## src/rtl/rasp_link_rx_pkg.sv

```systemverilog
// Shared constants, state encodings and the frame checksum helper for the Pi status link receiver.
package rasp_link_rx_pkg;

   localparam logic [7:0] HDR_BYTE       = 8'hA5;
   localparam int         STAT_INSIGHT   = 0;
   localparam int         STAT_CLOSE     = 1;
   localparam logic [7:0] STAT_RSVD_MASK = 8'hFC;

   typedef enum logic [1:0] {
      P_WAIT_HDR = 2'd0,
      P_GET_STAT = 2'd1,
      P_GET_CHK  = 2'd2
   } parse_state_e;

   typedef enum logic [1:0] {
      RX_IDLE  = 2'd0,
      RX_START = 2'd1,
      RX_DATA  = 2'd2,
      RX_STOP  = 2'd3
   } rx_state_e;

   typedef enum logic [1:0] {
      EV_NONE   = 2'd0,
      EV_ACCEPT = 2'd1,
      EV_REJECT = 2'd2
   } parse_evt_e;

   function automatic logic [7:0] frame_chk(input logic [7:0] stat);
      return HDR_BYTE ^ stat;
   endfunction

endpackage

```

## src/rtl/rasp_link_rx_if.sv

```systemverilog
// Pi status link bundle: the UART line in, the robot-facing status flags out.
interface rasp_link_rx_if;

   logic       rasp_rx;
   logic       rasp_on;
   logic       obj_inSight;
   logic       obj_isClose;
   logic       frame_valid;
   logic [7:0] err_cnt;

   modport master (
      output rasp_rx,
      input  rasp_on, obj_inSight, obj_isClose, frame_valid, err_cnt
   );

   modport slave (
      input  rasp_rx,
      output rasp_on, obj_inSight, obj_isClose, frame_valid, err_cnt
   );

endinterface

```

## src/rtl/rasp_link_rx_uart_rx_byte.sv

```systemverilog
// 8N1 UART byte receiver: input synchronizer, start-bit glitch filter, mid-bit sampler, LSB-first shifter.
module uart_rx_byte
   import rasp_link_rx_pkg::*;
#(
   parameter int CLKS_PER_BIT = 434,
   parameter int SYNC_STAGES  = 2
) (
   input  logic       clk,
   input  logic       rst,
   input  logic       rx_i,
   output logic       byte_ok_o,
   output logic [7:0] byte_data_o,
   output logic       frame_err_o
);

   localparam int               CNT_W     = $clog2(CLKS_PER_BIT + 1);
   localparam logic [CNT_W-1:0] FULL_LAST = CNT_W'(CLKS_PER_BIT - 1);
   localparam logic [CNT_W-1:0] HALF_LAST = CNT_W'(CLKS_PER_BIT / 2 - 1);

   logic [SYNC_STAGES-1:0] sync_q;
   logic                   prev_q;
   logic                   rx_s;
   rx_state_e              state_q, state_d;
   logic [CNT_W-1:0]       cnt_q, cnt_d;
   logic [2:0]             bit_q, bit_d;
   logic [7:0]             shift_q, shift_d;
   logic [7:0]             data_q, data_d;
   logic                   ok_q, ok_d;
   logic                   ferr_q, ferr_d;

   assign rx_s = sync_q[SYNC_STAGES-1];

   // Synchronizer chain resets to the idle-high line level so reset never fakes a start edge
   always_ff @(posedge clk) begin
      if (rst) begin
         sync_q <= '1;
         prev_q <= 1'b1;
      end else begin
         sync_q <= {sync_q[SYNC_STAGES-2:0], rx_i};
         prev_q <= rx_s;
      end
   end

   // Receiver state and datapath registers
   always_ff @(posedge clk) begin
      if (rst) begin
         state_q <= RX_IDLE;
         cnt_q   <= '0;
         bit_q   <= 3'd0;
         shift_q <= 8'd0;
         data_q  <= 8'd0;
         ok_q    <= 1'b0;
         ferr_q  <= 1'b0;
      end else begin
         state_q <= state_d;
         cnt_q   <= cnt_d;
         bit_q   <= bit_d;
         shift_q <= shift_d;
         data_q  <= data_d;
         ok_q    <= ok_d;
         ferr_q  <= ferr_d;
      end
   end

   // Bit timer and sampling decisions
   always_comb begin
      state_d = state_q;
      cnt_d   = cnt_q + CNT_W'(1);
      bit_d   = bit_q;
      shift_d = shift_q;
      data_d  = data_q;
      ok_d    = 1'b0;
      ferr_d  = 1'b0;
      case (state_q)
         RX_IDLE: begin
            cnt_d = '0;
            if (prev_q && !rx_s) begin
               state_d = RX_START;
            end else begin
               state_d = RX_IDLE;
            end
         end
         RX_START: begin
            if (cnt_q == HALF_LAST) begin
               cnt_d = '0;
               bit_d = 3'd0;
               // a start bit that is high again at mid-bit was only a glitch
               if (!rx_s) begin
                  state_d = RX_DATA;
               end else begin
                  state_d = RX_IDLE;
               end
            end else begin
               state_d = RX_START;
            end
         end
         RX_DATA: begin
            if (cnt_q == FULL_LAST) begin
               cnt_d   = '0;
               shift_d = {rx_s, shift_q[7:1]};
               if (bit_q == 3'd7) begin
                  state_d = RX_STOP;
               end else begin
                  bit_d = bit_q + 3'd1;
               end
            end else begin
               state_d = RX_DATA;
            end
         end
         RX_STOP: begin
            if (cnt_q == FULL_LAST) begin
               cnt_d   = '0;
               state_d = RX_IDLE;
               if (rx_s) begin
                  ok_d   = 1'b1;
                  data_d = shift_q;
               end else begin
                  ferr_d = 1'b1;
               end
            end else begin
               state_d = RX_STOP;
            end
         end
         default: begin
            state_d = RX_IDLE;
            cnt_d   = '0;
         end
      endcase
   end

   assign byte_ok_o   = ok_q;
   assign byte_data_o = data_q;
   assign frame_err_o = ferr_q;

endmodule

```

## src/rtl/rasp_link_rx.sv

```systemverilog
// Pi status link receiver: frame parser, heartbeat timeout and registered robot status flags.
// Optional rejected-frame counter built only when ROBINHO_LINK_ERRCNT_EN is defined.
module rasp_link_rx
   import rasp_link_rx_pkg::*;
#(
   parameter int CLK_HZ         = 50_000_000,
   parameter int BAUD           = 115_200,
   parameter int TIMEOUT_CYCLES = 25_000_000,
   parameter int SYNC_STAGES    = 2
) (
   input  logic           clk,
   input  logic           rst,
   rasp_link_rx_if.slave  link
);

   localparam int            CLKS_PER_BIT = CLK_HZ / BAUD;
   localparam int            TO_W         = $clog2(TIMEOUT_CYCLES + 1);
   localparam logic [TO_W-1:0] TO_MAX     = TO_W'(TIMEOUT_CYCLES);

   logic         byte_ok_s;
   logic [7:0]   byte_data_s;
   logic         frame_err_s;

   parse_state_e pstate_q, pstate_d;
   logic [7:0]   stat_q, stat_d;
   parse_evt_e   evt_s;

   logic            rasp_on_q, rasp_on_d;
   logic            insight_q, insight_d;
   logic            close_q, close_d;
   logic            fv_q, fv_d;
   logic [TO_W-1:0] to_q, to_d;

   uart_rx_byte #(
      .CLKS_PER_BIT (CLKS_PER_BIT),
      .SYNC_STAGES  (SYNC_STAGES)
   ) u_rx (
      .clk         (clk),
      .rst         (rst),
      .rx_i        (link.rasp_rx),
      .byte_ok_o   (byte_ok_s),
      .byte_data_o (byte_data_s),
      .frame_err_o (frame_err_s)
   );

   // Parser state and latched status byte
   always_ff @(posedge clk) begin
      if (rst) begin
         pstate_q <= P_WAIT_HDR;
         stat_q   <= 8'd0;
      end else begin
         pstate_q <= pstate_d;
         stat_q   <= stat_d;
      end
   end

   // Frame parser: a header seen where STAT or CHK was expected restarts the frame from it
   always_comb begin
      pstate_d = pstate_q;
      stat_d   = stat_q;
      evt_s    = EV_NONE;
      if (frame_err_s) begin
         evt_s    = EV_REJECT;
         pstate_d = P_WAIT_HDR;
      end else if (byte_ok_s) begin
         case (pstate_q)
            P_WAIT_HDR: begin
               if (byte_data_s == HDR_BYTE) begin
                  pstate_d = P_GET_STAT;
               end else begin
                  pstate_d = P_WAIT_HDR;
               end
            end
            P_GET_STAT: begin
               if (byte_data_s == HDR_BYTE) begin
                  pstate_d = P_GET_STAT;
               end else if ((byte_data_s & STAT_RSVD_MASK) != 8'd0) begin
                  evt_s    = EV_REJECT;
                  pstate_d = P_WAIT_HDR;
               end else begin
                  stat_d   = byte_data_s;
                  pstate_d = P_GET_CHK;
               end
            end
            P_GET_CHK: begin
               if (byte_data_s == frame_chk(stat_q)) begin
                  evt_s    = EV_ACCEPT;
                  pstate_d = P_WAIT_HDR;
               end else if (byte_data_s == HDR_BYTE) begin
                  evt_s    = EV_REJECT;
                  pstate_d = P_GET_STAT;
               end else begin
                  evt_s    = EV_REJECT;
                  pstate_d = P_WAIT_HDR;
               end
            end
            default: begin
               pstate_d = P_WAIT_HDR;
            end
         endcase
      end else begin
         pstate_d = pstate_q;
      end
   end

   // Output flags and heartbeat counter
   always_ff @(posedge clk) begin
      if (rst) begin
         rasp_on_q <= 1'b0;
         insight_q <= 1'b0;
         close_q   <= 1'b0;
         fv_q      <= 1'b0;
         to_q      <= '0;
      end else begin
         rasp_on_q <= rasp_on_d;
         insight_q <= insight_d;
         close_q   <= close_d;
         fv_q      <= fv_d;
         to_q      <= to_d;
      end
   end

   // Accept has priority over an expiring heartbeat in the same cycle
   always_comb begin
      rasp_on_d = rasp_on_q;
      insight_d = insight_q;
      close_d   = close_q;
      to_d      = to_q;
      fv_d      = (evt_s == EV_ACCEPT);
      if (evt_s == EV_ACCEPT) begin
         rasp_on_d = 1'b1;
         insight_d = stat_q[STAT_INSIGHT] | stat_q[STAT_CLOSE];
         close_d   = stat_q[STAT_CLOSE];
         to_d      = '0;
      end else if (rasp_on_q) begin
         if (to_q == TO_MAX) begin
            rasp_on_d = 1'b0;
            insight_d = 1'b0;
            close_d   = 1'b0;
         end else begin
            to_d = to_q + TO_W'(1);
         end
      end else begin
         to_d = to_q;
      end
   end

`ifdef ROBINHO_LINK_ERRCNT_EN
   logic [7:0] err_q, err_d;

   // Rejected-frame counter, saturating, cleared only by reset
   always_ff @(posedge clk) begin
      if (rst) begin
         err_q <= 8'd0;
      end else begin
         err_q <= err_d;
      end
   end

   // Next count for the rejected-frame counter
   always_comb begin
      err_d = err_q;
      if ((evt_s == EV_REJECT) && (err_q != 8'hFF)) begin
         err_d = err_q + 8'd1;
      end else begin
         err_d = err_q;
      end
   end

   assign link.err_cnt = err_q;
`else
   assign link.err_cnt = 8'd0;
`endif

   assign link.rasp_on     = rasp_on_q;
   assign link.obj_inSight = insight_q;
   assign link.obj_isClose = close_q;
   assign link.frame_valid = fv_q;

endmodule

```

## src/flat_wrapper.sv

```systemverilog
// flat-port wrapper written by rule: the top's interface ports become plain ports
module rasp_link_rx_flat import rasp_link_rx_pkg::*;
#(
   parameter int CLK_HZ         = 50_000_000,
   parameter int BAUD           = 115_200,
   parameter int TIMEOUT_CYCLES = 25_000_000,
   parameter int SYNC_STAGES    = 2
)
  (clk, rst, link_rasp_rx, link_rasp_on, link_obj_inSight, link_obj_isClose, link_frame_valid, link_err_cnt);
  rasp_link_rx_if link_i ();
  input  logic clk;
  input  logic rst;
  input wire logic [$bits(link_i.rasp_rx)-1:0] link_rasp_rx;
  output wire logic [$bits(link_i.rasp_on)-1:0] link_rasp_on;
  output wire logic [$bits(link_i.obj_inSight)-1:0] link_obj_inSight;
  output wire logic [$bits(link_i.obj_isClose)-1:0] link_obj_isClose;
  output wire logic [$bits(link_i.frame_valid)-1:0] link_frame_valid;
  output wire logic [$bits(link_i.err_cnt)-1:0] link_err_cnt;
  assign link_i.rasp_rx = link_rasp_rx;
  assign link_rasp_on = link_i.rasp_on;
  assign link_obj_inSight = link_i.obj_inSight;
  assign link_obj_isClose = link_i.obj_isClose;
  assign link_frame_valid = link_i.frame_valid;
  assign link_err_cnt = link_i.err_cnt;
  rasp_link_rx #(.CLK_HZ(CLK_HZ), .BAUD(BAUD), .TIMEOUT_CYCLES(TIMEOUT_CYCLES), .SYNC_STAGES(SYNC_STAGES)) u_core (.clk(clk), .rst(rst), .link(link_i));
endmodule
```

## config.mk

```make
export PLATFORM = ihp-sg13g2
export DESIGN_NAME = rasp_link_rx_flat
export DESIGN_NICKNAME = d
export VERILOG_FILES = /design/src/rtl/rasp_link_rx_pkg.sv /design/src/rtl/rasp_link_rx_if.sv /design/src/rtl/rasp_link_rx_uart_rx_byte.sv /design/src/rtl/rasp_link_rx.sv /design/src/flat_wrapper.sv
export SDC_FILE = /design/constraint.sdc
export NUM_CORES = 1
export LEC_CHECK = 0
export BUFFER_PORTS_ARGS = -buffer_cell sg13g2_buf_1
export CAP_MARGIN = 20
export CORE_MARGIN = 20
export CORE_UTILIZATION = 60
export CTS_CLUSTER_SIZE = 6
export DETAILED_ROUTE_END_ITERATION = 16
export HOLD_SLACK_MARGIN = 0.06
export PLACE_DENSITY_LB_ADDON = 0.12
export SLEW_MARGIN = 40
export SYNTH_ARGS = -nofsm -noshare
export SYNTH_HDL_FRONTEND = slang
export SYNTH_SLANG_ARGS = --single-unit
```

## constraint.sdc

```tcl
create_clock -name clk -period 2 [get_ports clk]
set_input_delay 0.2 -clock clk [delete_from_list [all_inputs] [get_ports clk]]
set_output_delay 0.2 -clock clk [all_outputs]
set_load 0.01 [all_outputs]
```

# ---- Word level (Yosys, flattened, before mapping)
# Cells that the tools add are included.
dict set report word_totals {
  input_bits 3
  elab_cells 95
  out_inout_bits 12
  register_bits 74
}
dict set report classes {
  reduce_logical 18
  n_eq_ne 16
  n_bitwise 8
  n_mux 34
  add_sub_neg 3
}
# cell n
set op_table {}
lappend op_table {{$pmux W9 S3} 1}
lappend op_table {{$mux W2} 13}
lappend op_table {{$add A25 B1 Y25 const B} 1}
lappend op_table {{$eq A25 B25 Y1 const B} 1}
lappend op_table {{$mux W9} 2}
lappend op_table {{$mux W1} 11}
lappend op_table {{$add A9 B1 Y9 const B} 1}
lappend op_table {{$eq A9 B8 Y1 const B} 1}
lappend op_table {{$eq A9 B9 Y1 const B} 1}
lappend op_table {{$mux W3} 3}
lappend op_table {{$eq A8 B8 Y1} 1}
lappend op_table {{$eq A8 B8 Y1 const B} 1}
lappend op_table {{$pmux W2 S4} 1}
lappend op_table {{$reduce_bool A8 Y1} 1}
lappend op_table {{$eq A2 B1 Y1 const B} 3}
lappend op_table {{$eq A2 B2 Y1 const B} 3}
lappend op_table {{$ne A2 B2 Y1 const B} 3}
lappend op_table {{$not A1 Y1} 6}
lappend op_table {{$pmux W2 S3} 1}
lappend op_table {{$pmux W3 S2} 1}
lappend op_table {{$reduce_and A2 Y1} 3}
lappend op_table {{$reduce_bool A2 Y1} 3}
lappend op_table {{$reduce_or A2 Y1} 3}
lappend op_table {{$reduce_and A5 Y1} 1}
lappend op_table {{other kinds (12)} 13}

# ---- Depth between registers and ports, before layout
# Gate-level depths: netlist of run 1.
dict set report depth {
  word_depth 9
  ltp_mapped 7
  mapped_depth_nobuf 5
}

# ---- Modules after synthesis
# From an unflattened synthesis of run 1, not the netlist that was laid out.
dict set report hier_totals {
  cells_unflattened 368
  area_unflattened_um2 6597.0
}
# module cells_per_inst n_inst area_per_inst_um2 seq_area_each_um2
set by_module_without_submodules {}
lappend by_module_without_submodules {rasp_link_rx 208 1 3656.0 1910.6}
lappend by_module_without_submodules {uart_rx_byte 160 1 2941.1 1714.6}

# ---- Worst setup path before layout of run 1
# OpenSTA, ideal clock, no wires.
dict set report synth_timing {
  path_type {flip-flop to flip-flop}
  from {register u_core.rasp_on_q, in the netlist u_core.link.rasp_on}
  to {register u_core.to_q[24]}
  setup_slack_ps 802
  stages_incl_launch_ff 6
  synth_period_minus_slack_ps 1198
  required_ps 1878
  t_arrival_ps 1076
  path_cell_list {dfrbpq_1 > nand3_1 > nor4_2 > nand4_1 > xor2_1 > nor2_2}
}
dict set report synth_via {
  elab_chain_cells 1
}
# item line_no
set synth_lines {}
lappend synth_lines {{start, declared} rasp_link_rx.sv:28} ;# logic rasp_on_q, rasp_on_d;
lappend synth_lines {{start signal, assigned} rasp_link_rx.sv:115} ;# rasp_on_q <= rasp_on_d;
lappend synth_lines {{$reduce_and A2 Y1 (no source line)} -}
lappend synth_lines {{end signal, assigned} rasp_link_rx.sv:119} ;# to_q <= to_d;
lappend synth_lines {{end, declared} rasp_link_rx.sv:32} ;# logic [TO_W-1:0] to_q, to_d;
# No other way between the ends.
# A chain may end at the register's enable or synchronous reset.

# ---- Worst setup path in the final report of run 1
dict set report layout_timing {
  from {register u_core.u_rx.data_q[1], in the netlist u_core.u_rx.byte_data_o[1]}
  to {register u_core.to_q[18]}
}
dict set report layout_via {
  elab_chain_cells 7
}
# item line_no
set layout_lines {}
lappend layout_lines {{start, declared} rasp_link_rx_uart_rx_byte.sv:27} ;# logic [7:0] data_q, data_d;
lappend layout_lines {{start signal, assigned} rasp_link_rx_uart_rx_byte.sv:59} ;# data_q <= data_d;
lappend layout_lines {{$eq A8 B8 Y1, on equally long branches} {rasp_link_rx.sv:86, rasp_link_rx.sv:75}}
lappend layout_lines {{$mux W2, on equally long branches} {rasp_link_rx.sv:86, rasp_link_rx.sv:75}}
lappend layout_lines {{$pmux W2 S2 *} rasp_link_rx.sv:66} ;# case (pstate_q)
lappend layout_lines {{$mux W2 *} rasp_link_rx.sv:65} ;# end else if (byte_ok_s) begin
lappend layout_lines {{$mux W2 *} rasp_link_rx.sv:62} ;# if (frame_err_s) begin
lappend layout_lines {{$eq A2 B1 Y1 *} rasp_link_rx.sv:130} ;# if (evt_s == EV_ACCEPT) begin
lappend layout_lines {{$reduce_or A2 Y1 (no source line) *} -}
# Mark *: on every way between the ends. The rest lies on a longest branch, timed or not.

==> results of run 1 <==
[placed cells by master, fill, tap and decap left out, drive strengths merged, types with 2 or more instances in the layout]
| master | Yosys | routed |
|---|---|---|
| buf | 19 | 35 |
| inv | 6 | 12 |
| tiehi | 1 | 74 |
| nor4 | 11 | 11 |
| and2 | 10 | 10 |
| or2 | 6 | 6 |
| tielo | 1 | 8 |
| nor2b | 6 | 6 |
| o21ai | 10 | 10 |
| dfrbpq | 74 | 74 |
| nand3 | 19 | 19 |
| nor3 | 14 | 14 |
| nand2 | 52 | 52 |
| nand4 | 11 | 11 |
| nand2b | 7 | 7 |
| nor2 | 39 | 39 |
| and4 | 5 | 5 |
| xnor2 | 11 | 11 |
| xor2 | 30 | 30 |
| nand3b | 2 | 2 |
| a21oi | 26 | 26 |
[logic make-up after synthesis]
kind of cell    Yosys count  synth area share
other cells               2           0.00227
buf+inv                  25            0.0275
xor+xnor                 41            0.0929
flops                    74             0.566
mux                       1           0.00283
compound gates           38            0.0552
simple gates            185             0.253
[worst max path at each step]
stage | depth (start not counted) | slack (ps) | end | startpoint
detailed placement | 7 | 400 | u_core.to_q[18]$_SDFFE_PP0P_ | u_core.u_rx.byte_data_o[6]$_SDFFE_PP0P_
global route | 7 | 150 | u_core.to_q[18]$_SDFFE_PP0P_ | u_core.u_rx.byte_data_o[6]$_SDFFE_PP0P_
floorplan | 5 | 800 | u_core.to_q[24]$_SDFFE_PP0P_ | u_core.link.rasp_on$_SDFF_PP0_
CTS | 7 | 370 | u_core.to_q[18]$_SDFFE_PP0P_ | u_core.u_rx.byte_data_o[6]$_SDFFE_PP0P_
global placement | 7 | 440 | u_core.to_q[18]$_SDFFE_PP0P_ | u_core.u_rx.byte_data_o[4]$_SDFFE_PP0P_
finish | 7 | 380 | u_core.to_q[18]$_SDFFE_PP0P_ | u_core.u_rx.byte_data_o[1]$_SDFFE_PP0P_
[worst reg2reg max path, stage delays in order, from the launching register on]
cell and delay [ps]:
dfrbpq_1 210, xor2_1 120, nor4_1 230, nand3_1 290
nand2_1 210, buf_1 190, buf_1 190, nor2_1 70
[power by group through the flow]
stage / clock network (mW) / logic [mW] / registers [mW]
4_1_cts: 1.02 / 0.0432 / 2.00
5_1_grt: 1.08 / 0.0539 / 2.00
3_3_place_gp: 0 / 0.0415 / 2.02
6_report: 0.999 / 0.0464 / 2.00
3_5_place_dp: 0 / 0.0420 / 2.02
2_1_floorplan: 0 / 0.0372 / 2.02
[layout make-up]
class / instances / share of cell area
clock buffer: 17 / 0.0529
multi-input combinational: 265 / 0.349
timing repair buffer: 19 / 0.0198
tie: 82 / 0.0803
inverter: 6 / 0.00441
sequential: 74 / 0.489
clock inverter: 6 / 0.00441
[through the flow]
stage / utilization / hold slack, ps / cell area, um^2
after floorplan: - / 263 / 6990
after global placement: 0.691 / 269 / 6970
after detailed placement: 0.691 / 271 / 6970
after CTS: 0.734 / 193 / 7410
after global routing: 0.734 / 200 / 7410
final: 0.734 / 181 / 7410
[per-layer routing]
| metal | wire [um] | vias up | track usage | share of wire |
|---|---|---|---|---|
| Metal1 | - | 1408 | - | - |
| Metal2 | 4770 | 1085 | 0.161 | 0.55 |
| Metal3 | 3690 | 43 | 0.0976 | 0.43 |
| Metal4 | 146 | 0 | 0 | 0.017 |
| Metal5 | 0 | - | 0 | 0 |
[flip-flops by register name, summed over array words and instances, names as in the netlist]
| name | count |
|---|---|
| u_core.u_rx.state_q | 2 |
| u_core.u_rx.prev_q | 1 |
| u_core.u_rx.bit_q | 3 |
| u_core.u_rx.sync_q | 2 |
| u_core.to_q | 25 |
| u_core.link.obj_isClose | 1 |
| u_core.link.frame_valid | 1 |
| u_core.link.obj_inSight | 1 |
| u_core.u_rx.cnt_q | 9 |
| u_core.u_rx.shift_q | 8 |
| u_core.link.rasp_on | 1 |
| u_core.u_rx.byte_ok_o | 1 |
| u_core.u_rx.byte_data_o | 8 |
| u_core.u_rx.frame_err_o | 1 |
| u_core.pstate_q | 2 |
| u_core.stat_q | 8 |
==> metrics.csv, run 1 <==
metric;value;unit
pwr-share-clk;0.328;
post-layout-total-power;3.05;mW
yosysSeqAreaShare;0.566;
post-cts-setup-buffer-count;0;
floorplan.initialDensity;0.634;
path_delay_family;simple AND/OR/NAND/NOR gates;
timing.critical_path.buf_inv;2;
placement.io_buffers;6;
min_period_over_period;0.812;
path_cells;xor2_1 > nor4_1 > nand3_1 > nand2_1 > buf_1 > buf_1 > nor2_1;
vias_per_cell;5.41;
tightest_slew;407;ps
yosys.cell_types.count;30;
finalSetupViolCount;0;
clk_path_buf_depth;2;
critical_path.slowest_cell;nand3_1;
placeableCoreArea;0.0101;mm^2
post_synth_most_frequent_cells;74 x dfrbpq_1, 52 x nand2_1, 36 x nor2_1;
antenna_found_initial;0;
cts-hold-fix-buffers;1;
place_inst;445;
post-synth-top-count-cell;dfrbpq_1;
detailedRoute.firstPassIterationCount;4;
hold_path_class;primary input to flop;
worst_slew_margin_rel;0.838;
nets;468;
power.sequential.fraction;0.657;
failed_checks;fanout limit;
ff2ff_path_depth;7;
run_status;finished, violations left;
route.final.wire_length;8.61;mm
slew_viol_final;0;
internal-power;2.62;mW
crit_path_start_kind;flop;
power_frac_comb;0.015;
syn_inst_count;366;
synthDominantAreaCellType;dfrbpq_1;
rsz0062_at_grt;false;
number_of_global_route_vias_before_repair;2568;
floorplan.die.width;143;um
multi_input_area;0.00259;mm^2
syn-cell-area;0.00640;mm^2
grt_max_degree;17;
synthToLayoutAreaGrowth;15.8;%
fanout_violations;1;
post_place_setup_slack;402;ps
tns;0;ps
final_hold_viol_count;0;
yosysTopAreaCellShare;0.566;
clock-skew-final;4.11;ps
dieHeight;143;um
critical_path.most_common_cell;buf_1;
setup_ws;376;ps
clkTransAtPathRegs;30;ps
number_of_placed_i_o_pins;15;
globalRouteTotalUtil;0.0628;
finalNonFillerCells;469;
gp_routability_congestion;0.486;
postSynthRegisterBits;74;
register_area;0.00363;mm^2
vdd_ir_drop_max;7820;uV
total_of_warnings_raised_by_yosys;1;
hp-start;rst;
switching_share;0.141;
source_to_sink_clock_delay_at_the_later_pin_of_the_worst_skew_pair;330;ps
globalRouteOverflowTotal;0;
min_path_cells;4;
yosys-top-cells-area;dfrbpq_1 57%, xor2_1 6.8%, nand2_1 5.9%;
required;2210;ps
power-per-cell-area;411;mW/mm^2
drt_drc_violations_left;0;
hold_path_end;u_core.u_rx.state_q[0]$_SDFFE_PP0P_;
r2r_setup_slack;380;ps
cts.htree.levels;4;
maxClockFrequency;616;MHz
critPathCaptureType;flop;
ctsRootBufferMaster;buf_4;
cts_tree;done;
drt-wirelength-per-cell;18.4;um
final.fill_count;444;
cts_inserted_buffers;17;
numClockSinks;74;
worst_path_largest_cell_delay;290;ps
power.net_switching;428;uW
r2r_end;u_core.to_q[18]$_SDFFE_PP0P_;
dr_total_vias;2536;
drtAntennaViolNets;0;
cellLeakagePower;202;nW
crit_fanout;7;
drt_first_iter_violations;150;
antenna_cells;0;
cp.arrival;1830;ps
max_cap_violations;0;
yosys_most_used_dff;dfrbpq_1;
detailedPlacementHpwl;6.42;mm
r2r-start;u_core.u_rx.byte_data_o[1]$_SDFFE_PP0P_;
first_pass_grt_wire_length;14.7;mm
timing.setup.critical_path_class;flop to flop;
synthesis.area_per_instance;17.5;um^2
rows;26;
nWellTaps;0;
timing.final.crit_period;1620;ps
die_area;0.0205;mm^2
proportion_of_layout_cells_with_a_drive_suffix_above_1;0.0448;
cts_repair_resize_count;0;
Note: power is estimated with default switching activity, not from simulation.
==> inputs of run 2 (changes only) <==
==> constraint.sdc (replaced) <==
create_clock -name clk -period 1.5 [get_ports clk]
set_input_delay 0.15 -clock clk [delete_from_list [all_inputs] [get_ports clk]]
set_output_delay 0.15 -clock clk [all_outputs]
set_load 0.01 [all_outputs]
==> metrics.csv, run 2 (synthesized netlist as in run 1, its figures left out) <==
metric;value;unit;change
die_area;0.0205;mm^2;unchanged
post_place_setup_slack;167;ps;-235 ps
vdd_ir_drop_max;4960;uV;-37%
floorplan.initialDensity;0.634;;unchanged
timing.critical_path.to;u_core.to_q[22]$_SDFFE_PP0P_;;
path_delay_family;simple AND/OR/NAND/NOR gates;;
worst_slew_margin_rel;0.844;;+0.00650
vias_per_cell;5.46;;+0.99%
cts_inserted_buffers;17;;unchanged
crit_path_start_kind;flop;;
detailedRoute.firstPassIterationCount;4;;unchanged
floorplan.die.width;143;um;unchanged
worst_path_largest_cell_delay;230;ps;-60 ps
crit_path_start;u_core.to_q[5]$_SDFFE_PP0P_;;
clk_path_buf_depth;2;;unchanged
route.final.wire_length;8.75;mm;+1.6%
required;1700;ps;-510 ps
antenna_cells;0;;unchanged
hold_path_class;primary input to flop;;
max_flop_register;u_core.to_q;;
globalRouteTotalUtil;0.0629;;+0.000100
path_cells;nand4_1 > nor4_2 > buf_1 > nand4_1 > xor2_1 > nor2_2;;
cts_repair_resize_count;0;;unchanged
detailedPlacementHpwl;6.60;mm;+2.7%
max_cap_violations;0;;unchanged
drt_first_iter_violations;158;;+5.3%
drt-wirelength-per-cell;18.5;um;+0.71%
numClockSinks;74;;unchanged
drtAntennaViolNets;0;;unchanged
nets;472;;+0.85%
cts.htree.levels;4;;unchanged
final_hold_viol_count;0;;unchanged
finalNonFillerCells;473;;+0.85%
wl_metal2;4.89;mm;+2.4%
number_of_placed_i_o_pins;15;;unchanged
cts_tree;done;;
post-layout-total-power;4.04;mW;+32%
dieHeight;143;um;unchanged
timing.critical_path.buf_inv;1;;-1
critical_path.slowest_cell;dfrbpq_1;;
cp.arrival;1550;ps;-280 ps
maxClockFrequency;741;MHz;+20%
crit_fanout;7;;unchanged
r2r_end;u_core.to_q[22]$_SDFFE_PP0P_;;
number_of_global_route_vias_before_repair;2570;;+0.078%
largest_register_ff_count;25;;unchanged
critical_path.most_common_cell;nand4_1;;
ctsRootBufferMaster;buf_4;;
first_pass_grt_wire_length;14.7;mm;+0.20%
dr_wl_metal4;170;um;+16%
tns;0;ps;unchanged
fanout_violations;1;;unchanged
dr_wl_metal3;3.69;mm;-0.14%
reg.largest.list;u_core.to_q: 25 flops, u_core.u_rx.cnt_q: 9 flops;;
placement.io_buffers;6;;unchanged
run_status;finished, violations left;;
clock-skew-final;2.27;ps;-1.84 ps
power-per-cell-area;542;mW/mm^2;+32%
setup_ws;151;ps;-226 ps
slew_viol_final;0;;unchanged
grt_max_degree;17;;unchanged
proportion_of_layout_cells_with_a_drive_suffix_above_1;0.0444;;-0.000379
source_to_sink_clock_delay_at_the_later_pin_of_the_worst_skew_pair;320;ps;about the same
place_inst;449;;+0.90%
tightest_slew;391;ps;-16.3 ps
nWellTaps;0;;unchanged
dr_total_vias;2583;;+1.9%
timing.final.crit_period;1350;ps;-274 ps
failed_checks;fanout limit;;
worst-path-stages;6;;-1
final_cell_mix;74 x dfrbpq_1, 74 x tiehi, 52 x nand2_1;;
critPathCaptureType;flop;;
placeableCoreArea;0.0101;mm^2;unchanged
rsz0062_at_grt;false;;
timing.setup.critical_path_class;flop to flop;;
clkTransAtPathRegs;30;ps;about the same
finalSetupViolCount;0;;unchanged
min_period_over_period;0.900;;+0.0877
r2r_setup_slack;150;ps;-230 ps
r2r-start;u_core.to_q[5]$_SDFFE_PP0P_;;
globalRouteOverflowTotal;0;;unchanged
ff2ff_path_depth;6;;-1
gp_routability_congestion;0.486;;about the same
synthToLayoutAreaGrowth;16.2;%;
holdWs;112;ps;-68.6 ps
cellLeakagePower;197;nW;-2.1%
antenna_found_initial;0;;unchanged
rows;26;;unchanged
drt_drc_violations_left;0;;unchanged
==> run 2: cell count changes in the layout (fill, tap and decap cells not counted) <==
cell / before / now
buf_1: 18 / 22
==> run 2: worst reg2reg max path: stages, from the launching register on <==
cell and delay (ps):
dfrbpq_1 230, nand4_1 230, nor4_2 230, buf_1 200
nand4_1 160, xor2_1 140, nor2_2 50
==> run 2: how the worst min path moves through the flow <==
stage	from	endpoint	slack (ps)	cells past startpoint
after CTS	rst	u_core.pstate_q[1]$_SDFFE_PP0P_	100	3
after global placement	u_core.u_rx.sync_q[0]$_SDFF_PP1_	u_core.u_rx.sync_q[1]$_SDFF_PP1_	270	1
after detailed placement	u_core.stat_q[3]$_SDFFE_PP0P_	u_core.stat_q[3]$_SDFFE_PP0P_	280	1
after global routing	rst	u_core.pstate_q[1]$_SDFFE_PP0P_	110	3
final	rst	u_core.pstate_q[1]$_SDFFE_PP0P_	110	3
after floorplan	link_rasp_rx	u_core.u_rx.sync_q[0]$_SDFF_PP1_	260	1
==> run 2: area by class of cell <==
cell class	instances	area, um^2
multi-input cells	265	2590
tie cells	82	595
inverters	6	32.7
clock buffers	17	392
clock inverters	6	32.7
repair buffers	23	176
flip-flops and latches	74	3630
fillers	453	2650
==> run 2: power breakdown <==
part	switching, mW	internal [mW]
logic	0.0496	0.0113
clock network	0.492	0.813
registers	0.00379	2.67
==> run 2: timing repair <==
action | CTS | global route
setup buffers | 0 | 0
hold buffers | 1 | 0
endpoints found under the hold margin | 1 | 0
==> run 2: stage by stage <==
| step | util | instance area (um^2) |
|---|---|---|
| floorplan | - | 6990 |
| global placement | 0.694 | 7000 |
| detailed placement | 0.694 | 7000 |
| CTS | 0.737 | 7440 |
| global route | 0.737 | 7440 |
| finish | 0.737 | 7440 |
==> run 2: per-layer routing <==
metal   global-route usage  part of all wire
Metal2               0.165              0.56
Metal3              0.0953              0.42
Metal4                   0             0.019
Metal5                   0                 0
==> inputs of run 3 (changes only) <==
--- a/config.mk
+++ b/config.mk
@@ -16,4 +16,5 @@
 export SLEW_MARGIN = 40
 export SYNTH_ARGS = -nofsm -noshare
 export SYNTH_HDL_FRONTEND = slang
+export SYNTH_HIERARCHICAL = 1
 export SYNTH_SLANG_ARGS = --single-unit
==> constraint.sdc (replaced) <==
create_clock -name clk -period 1.4 [get_ports clk]
set_input_delay 0.14 -clock clk [delete_from_list [all_inputs] [get_ports clk]]
set_output_delay 0.14 -clock clk [all_outputs]
set_load 0.01 [all_outputs]
==> metrics.csv, run 3 <==
metric;value;unit;change
run_status;finished, violations left;;
failed_checks;fanout limit;;
cts_tree;done;;
ctsRootBufferMaster;buf_4;;
required;1610;ps;-90 ps
post-synth-top-count-cell;dfrbpq_1;;
pwr-share-clk;0.327;;+0.004
hold_path_class;primary input to flop;;
number_of_placed_i_o_pins;15;;unchanged
fanout_violations;1;;unchanged
largest_register_ff_count;25;;unchanged
yosys-top-cells-area;dfrbpq_1 55%, xor2_1 6.2%, nand2_1 3.6%;;
cts_inserted_buffers;17;;unchanged
vias_per_cell;5.51;;+0.91%
register_area;0.00363;mm^2;unchanged
syn_inst_count;368;;+0.55%
antenna_cells;0;;unchanged
max_flop_register;u_core/to_q;;
timing.setup.critical_path_class;flop to flop;;
tightest_slew;280;ps;-111 ps
place_inst;456;;+1.6%
cellLeakagePower;226;nW;+14%
min_period_over_period;0.906;;+0.00617
numClockSinks;74;;unchanged
rows;27;;+3.8%
detailedRoute.firstPassIterationCount;4;;unchanged
yosys_most_used_dff;dfrbpq_1;;
power_frac_comb;0.016;;about the same
cp.arrival;1480;ps;-70 ps
dr_wl_metal4;172;um;+1.2%
antenna_found_initial;0;;unchanged
dr_total_vias;2645;;+2.4%
final_cell_mix;74 x dfrbpq_1, 74 x tiehi, 33 x nand2_1;;
first_pass_grt_wire_length;15.2;mm;+3.7%
route.final.wire_length;9.01;mm;+3.1%
power.net_switching;611;uW;+12%
yosys.cell_types.count;31;;+3.3%
detailedPlacementHpwl;6.79;mm;+2.9%
drt_drc_violations_left;0;;unchanged
proportion_of_layout_cells_with_a_drive_suffix_above_1;0.0583;;+0.0139
timing.final.crit_period;1270;ps;-81.3 ps
postSynthRegisterBits;74;;unchanged
vdd_ir_drop_max;3570;uV;-28%
post-cts-setup-buffer-count;0;;unchanged
nets;479;;+1.5%
yosysTopAreaCellShare;0.550;;-0.0165
reg.largest.list;u_core/to_q: 25 flops, u_core/u_rx/cnt_q: 9 flops;;
crit_fanout;8;;+1
grt_max_degree;17;;unchanged
power.sequential.fraction;0.657;;-0.005
final.fill_count;492;;+8.6%
cts.htree.levels;4;;unchanged
source_to_sink_clock_delay_at_the_later_pin_of_the_worst_skew_pair;330;ps;about the same
dr.max_layer_used;Metal4;;
drtAntennaViolNets;0;;unchanged
critPathCaptureType;flop;;
placement.io_buffers;6;;unchanged
synthToLayoutAreaGrowth;15.6;%;
switching_share;0.140;;+0.00512
floorplan.initialDensity;0.618;;-0.0167
finalNonFillerCells;480;;+1.5%
drt-wirelength-per-cell;18.8;um;+1.6%
worst_slew_margin_rel;0.888;;+0.0441
multi_input_area;0.00268;mm^2;+3.4%
globalRouteTotalUtil;0.0629;;about the same
drt_first_iter_violations;127;;-20%
tns;0;ps;unchanged
placeableCoreArea;0.0107;mm^2;+5.8%
slew_viol_final;0;;unchanged
wl_metal2;4.99;mm;+2.1%
number_of_global_route_vias_before_repair;2678;;+4.2%
gp_routability_congestion;0.513;;+5.5%
die_area;0.0210;mm^2;+2.2%
power-per-cell-area;571;mW/mm^2;+5.2%
internal-power;3.74;mW;+7.2%
syn-cell-area;0.00660;mm^2;+3.0%
crit_path_start_kind;flop;;
clk_path_buf_depth;2;;unchanged
total_of_warnings_raised_by_yosys;5;;+4
synthesis.area_per_instance;17.9;um^2;+2.4%
globalRouteOverflowTotal;0;;unchanged
dr_wl_metal3;3.85;mm;+4.4%
floorplan.die.width;145;um;+1.1%
rsz0062_at_grt;false;;
clkTransAtPathRegs;30;ps;about the same
finalSetupViolCount;0;;unchanged
synthDominantAreaCellType;dfrbpq_1;;
max_cap_violations;0;;unchanged
nWellTaps;0;;unchanged
maxClockFrequency;789;MHz;+6.4%
post_synth_most_frequent_cells;74 x dfrbpq_1, 33 x nand2_1, 32 x nor2_1;;
yosysSeqAreaShare;0.550;;-0.0165
dieHeight;145;um;+1.1%
clock-skew-final;4.09;ps;+1.82 ps
final_hold_viol_count;0;;unchanged
[run 3: cell count changes after synthesis, sizes merged, moves of 4 or more]
cell,change
and2,+12
mux2,+7
nand2,-18
nor3,-5
nand3,-4
a21oi,-7
inv,+5
nand4,+9
nor2b,-4
and3,+9
[run 3: power groups by stage]
stage	sequential, mW	clock (mW)	combinational [mW]
2_1_floorplan	2.89	0	0.0526
3_3_place_gp	2.89	0	0.0609
3_5_place_dp	2.89	0	0.0619
4_1_cts	2.86	1.46	0.0636
5_1_grt	2.86	1.55	0.0805
6_report	2.86	1.42	0.0687
[run 3: metrics by stage]
step	setup slack (ps)	util	power, mW	cell area (um^2)	hold WS [ps]
finish	132	0.714	4.35	7630	113
global route	4.57	0.714	4.49	7630	111
CTS	73.9	0.714	4.38	7620	111
detailed placement	86.3	0.672	2.95	7180	277
global placement	176	0.672	2.95	7180	275
floorplan	220	-	2.94	7170	193
[run 3: cells by family (layout without fill, tap and decap cells)]
logic type                after synthesis  count (layout)  synth area share
other                                   3              82           0.00330
muxes                                   8               8            0.0220
xor gates and xnor gates               40              40            0.0880
AOI/OAI and AO/OA                      31              31            0.0434
buffers and inverters                  33              66            0.0421
DFF                                    74              74             0.550
and+or+nand+nor                       179             179             0.252
[run 3: final timing paths]
| kind | cells past startpoint | slack, ps | startpoint | endpoint |
|---|---|---|---|---|
| max reg2reg | 6 | 130 | u_core/to_q[6]$_SDFFE_PP0P_ | u_core/to_q[19]$_SDFFE_PP0P_ |
| min reg2reg | 1 | 290 | u_core/stat_q[7]$_SDFFE_PP0P_ | u_core/stat_q[7]$_SDFFE_PP0P_ |
| max | 6 | 130 | u_core/to_q[6]$_SDFFE_PP0P_ | u_core/to_q[19]$_SDFFE_PP0P_ |
| min | 2 | 110 | rst | u_core/u_rx/prev_q$_SDFF_PP1_ |
[run 3: critical path, cell delays in order (launching register included)]
cell and delay (ps):
dfrbpq_1 220, nand4_1 210, nor4_2 190, buf_2 160
nand4_1 160, xor2_1 140, nor2_1 60
[run 3: repair_timing]
action                                  4_1_cts  5_1_grt
endpoints found under the setup margin        0        6
hold endpoints to repair                      1        0
hold buffers                                  1        0
gates resized for setup                       0        2
[run 3: cell type report]
type / instances / area share
clock inverters: 6 / 0.00428
multi-input cells: 258 / 0.351
tie cells: 82 / 0.0780
inverters: 11 / 0.00785
repair buffers: 32 / 0.0321
clock buffers: 17 / 0.0514
flip-flops and latches: 74 / 0.475
[run 3: layer usage]
| metal | vias up | track usage |
|---|---|---|
| Metal2 | 1163 | 0.165 |
| Metal3 | 39 | 0.0951 |
| Metal1 | 1443 | - |
| Metal4 | 0 | 0 |
| Metal5 | - | 0 |
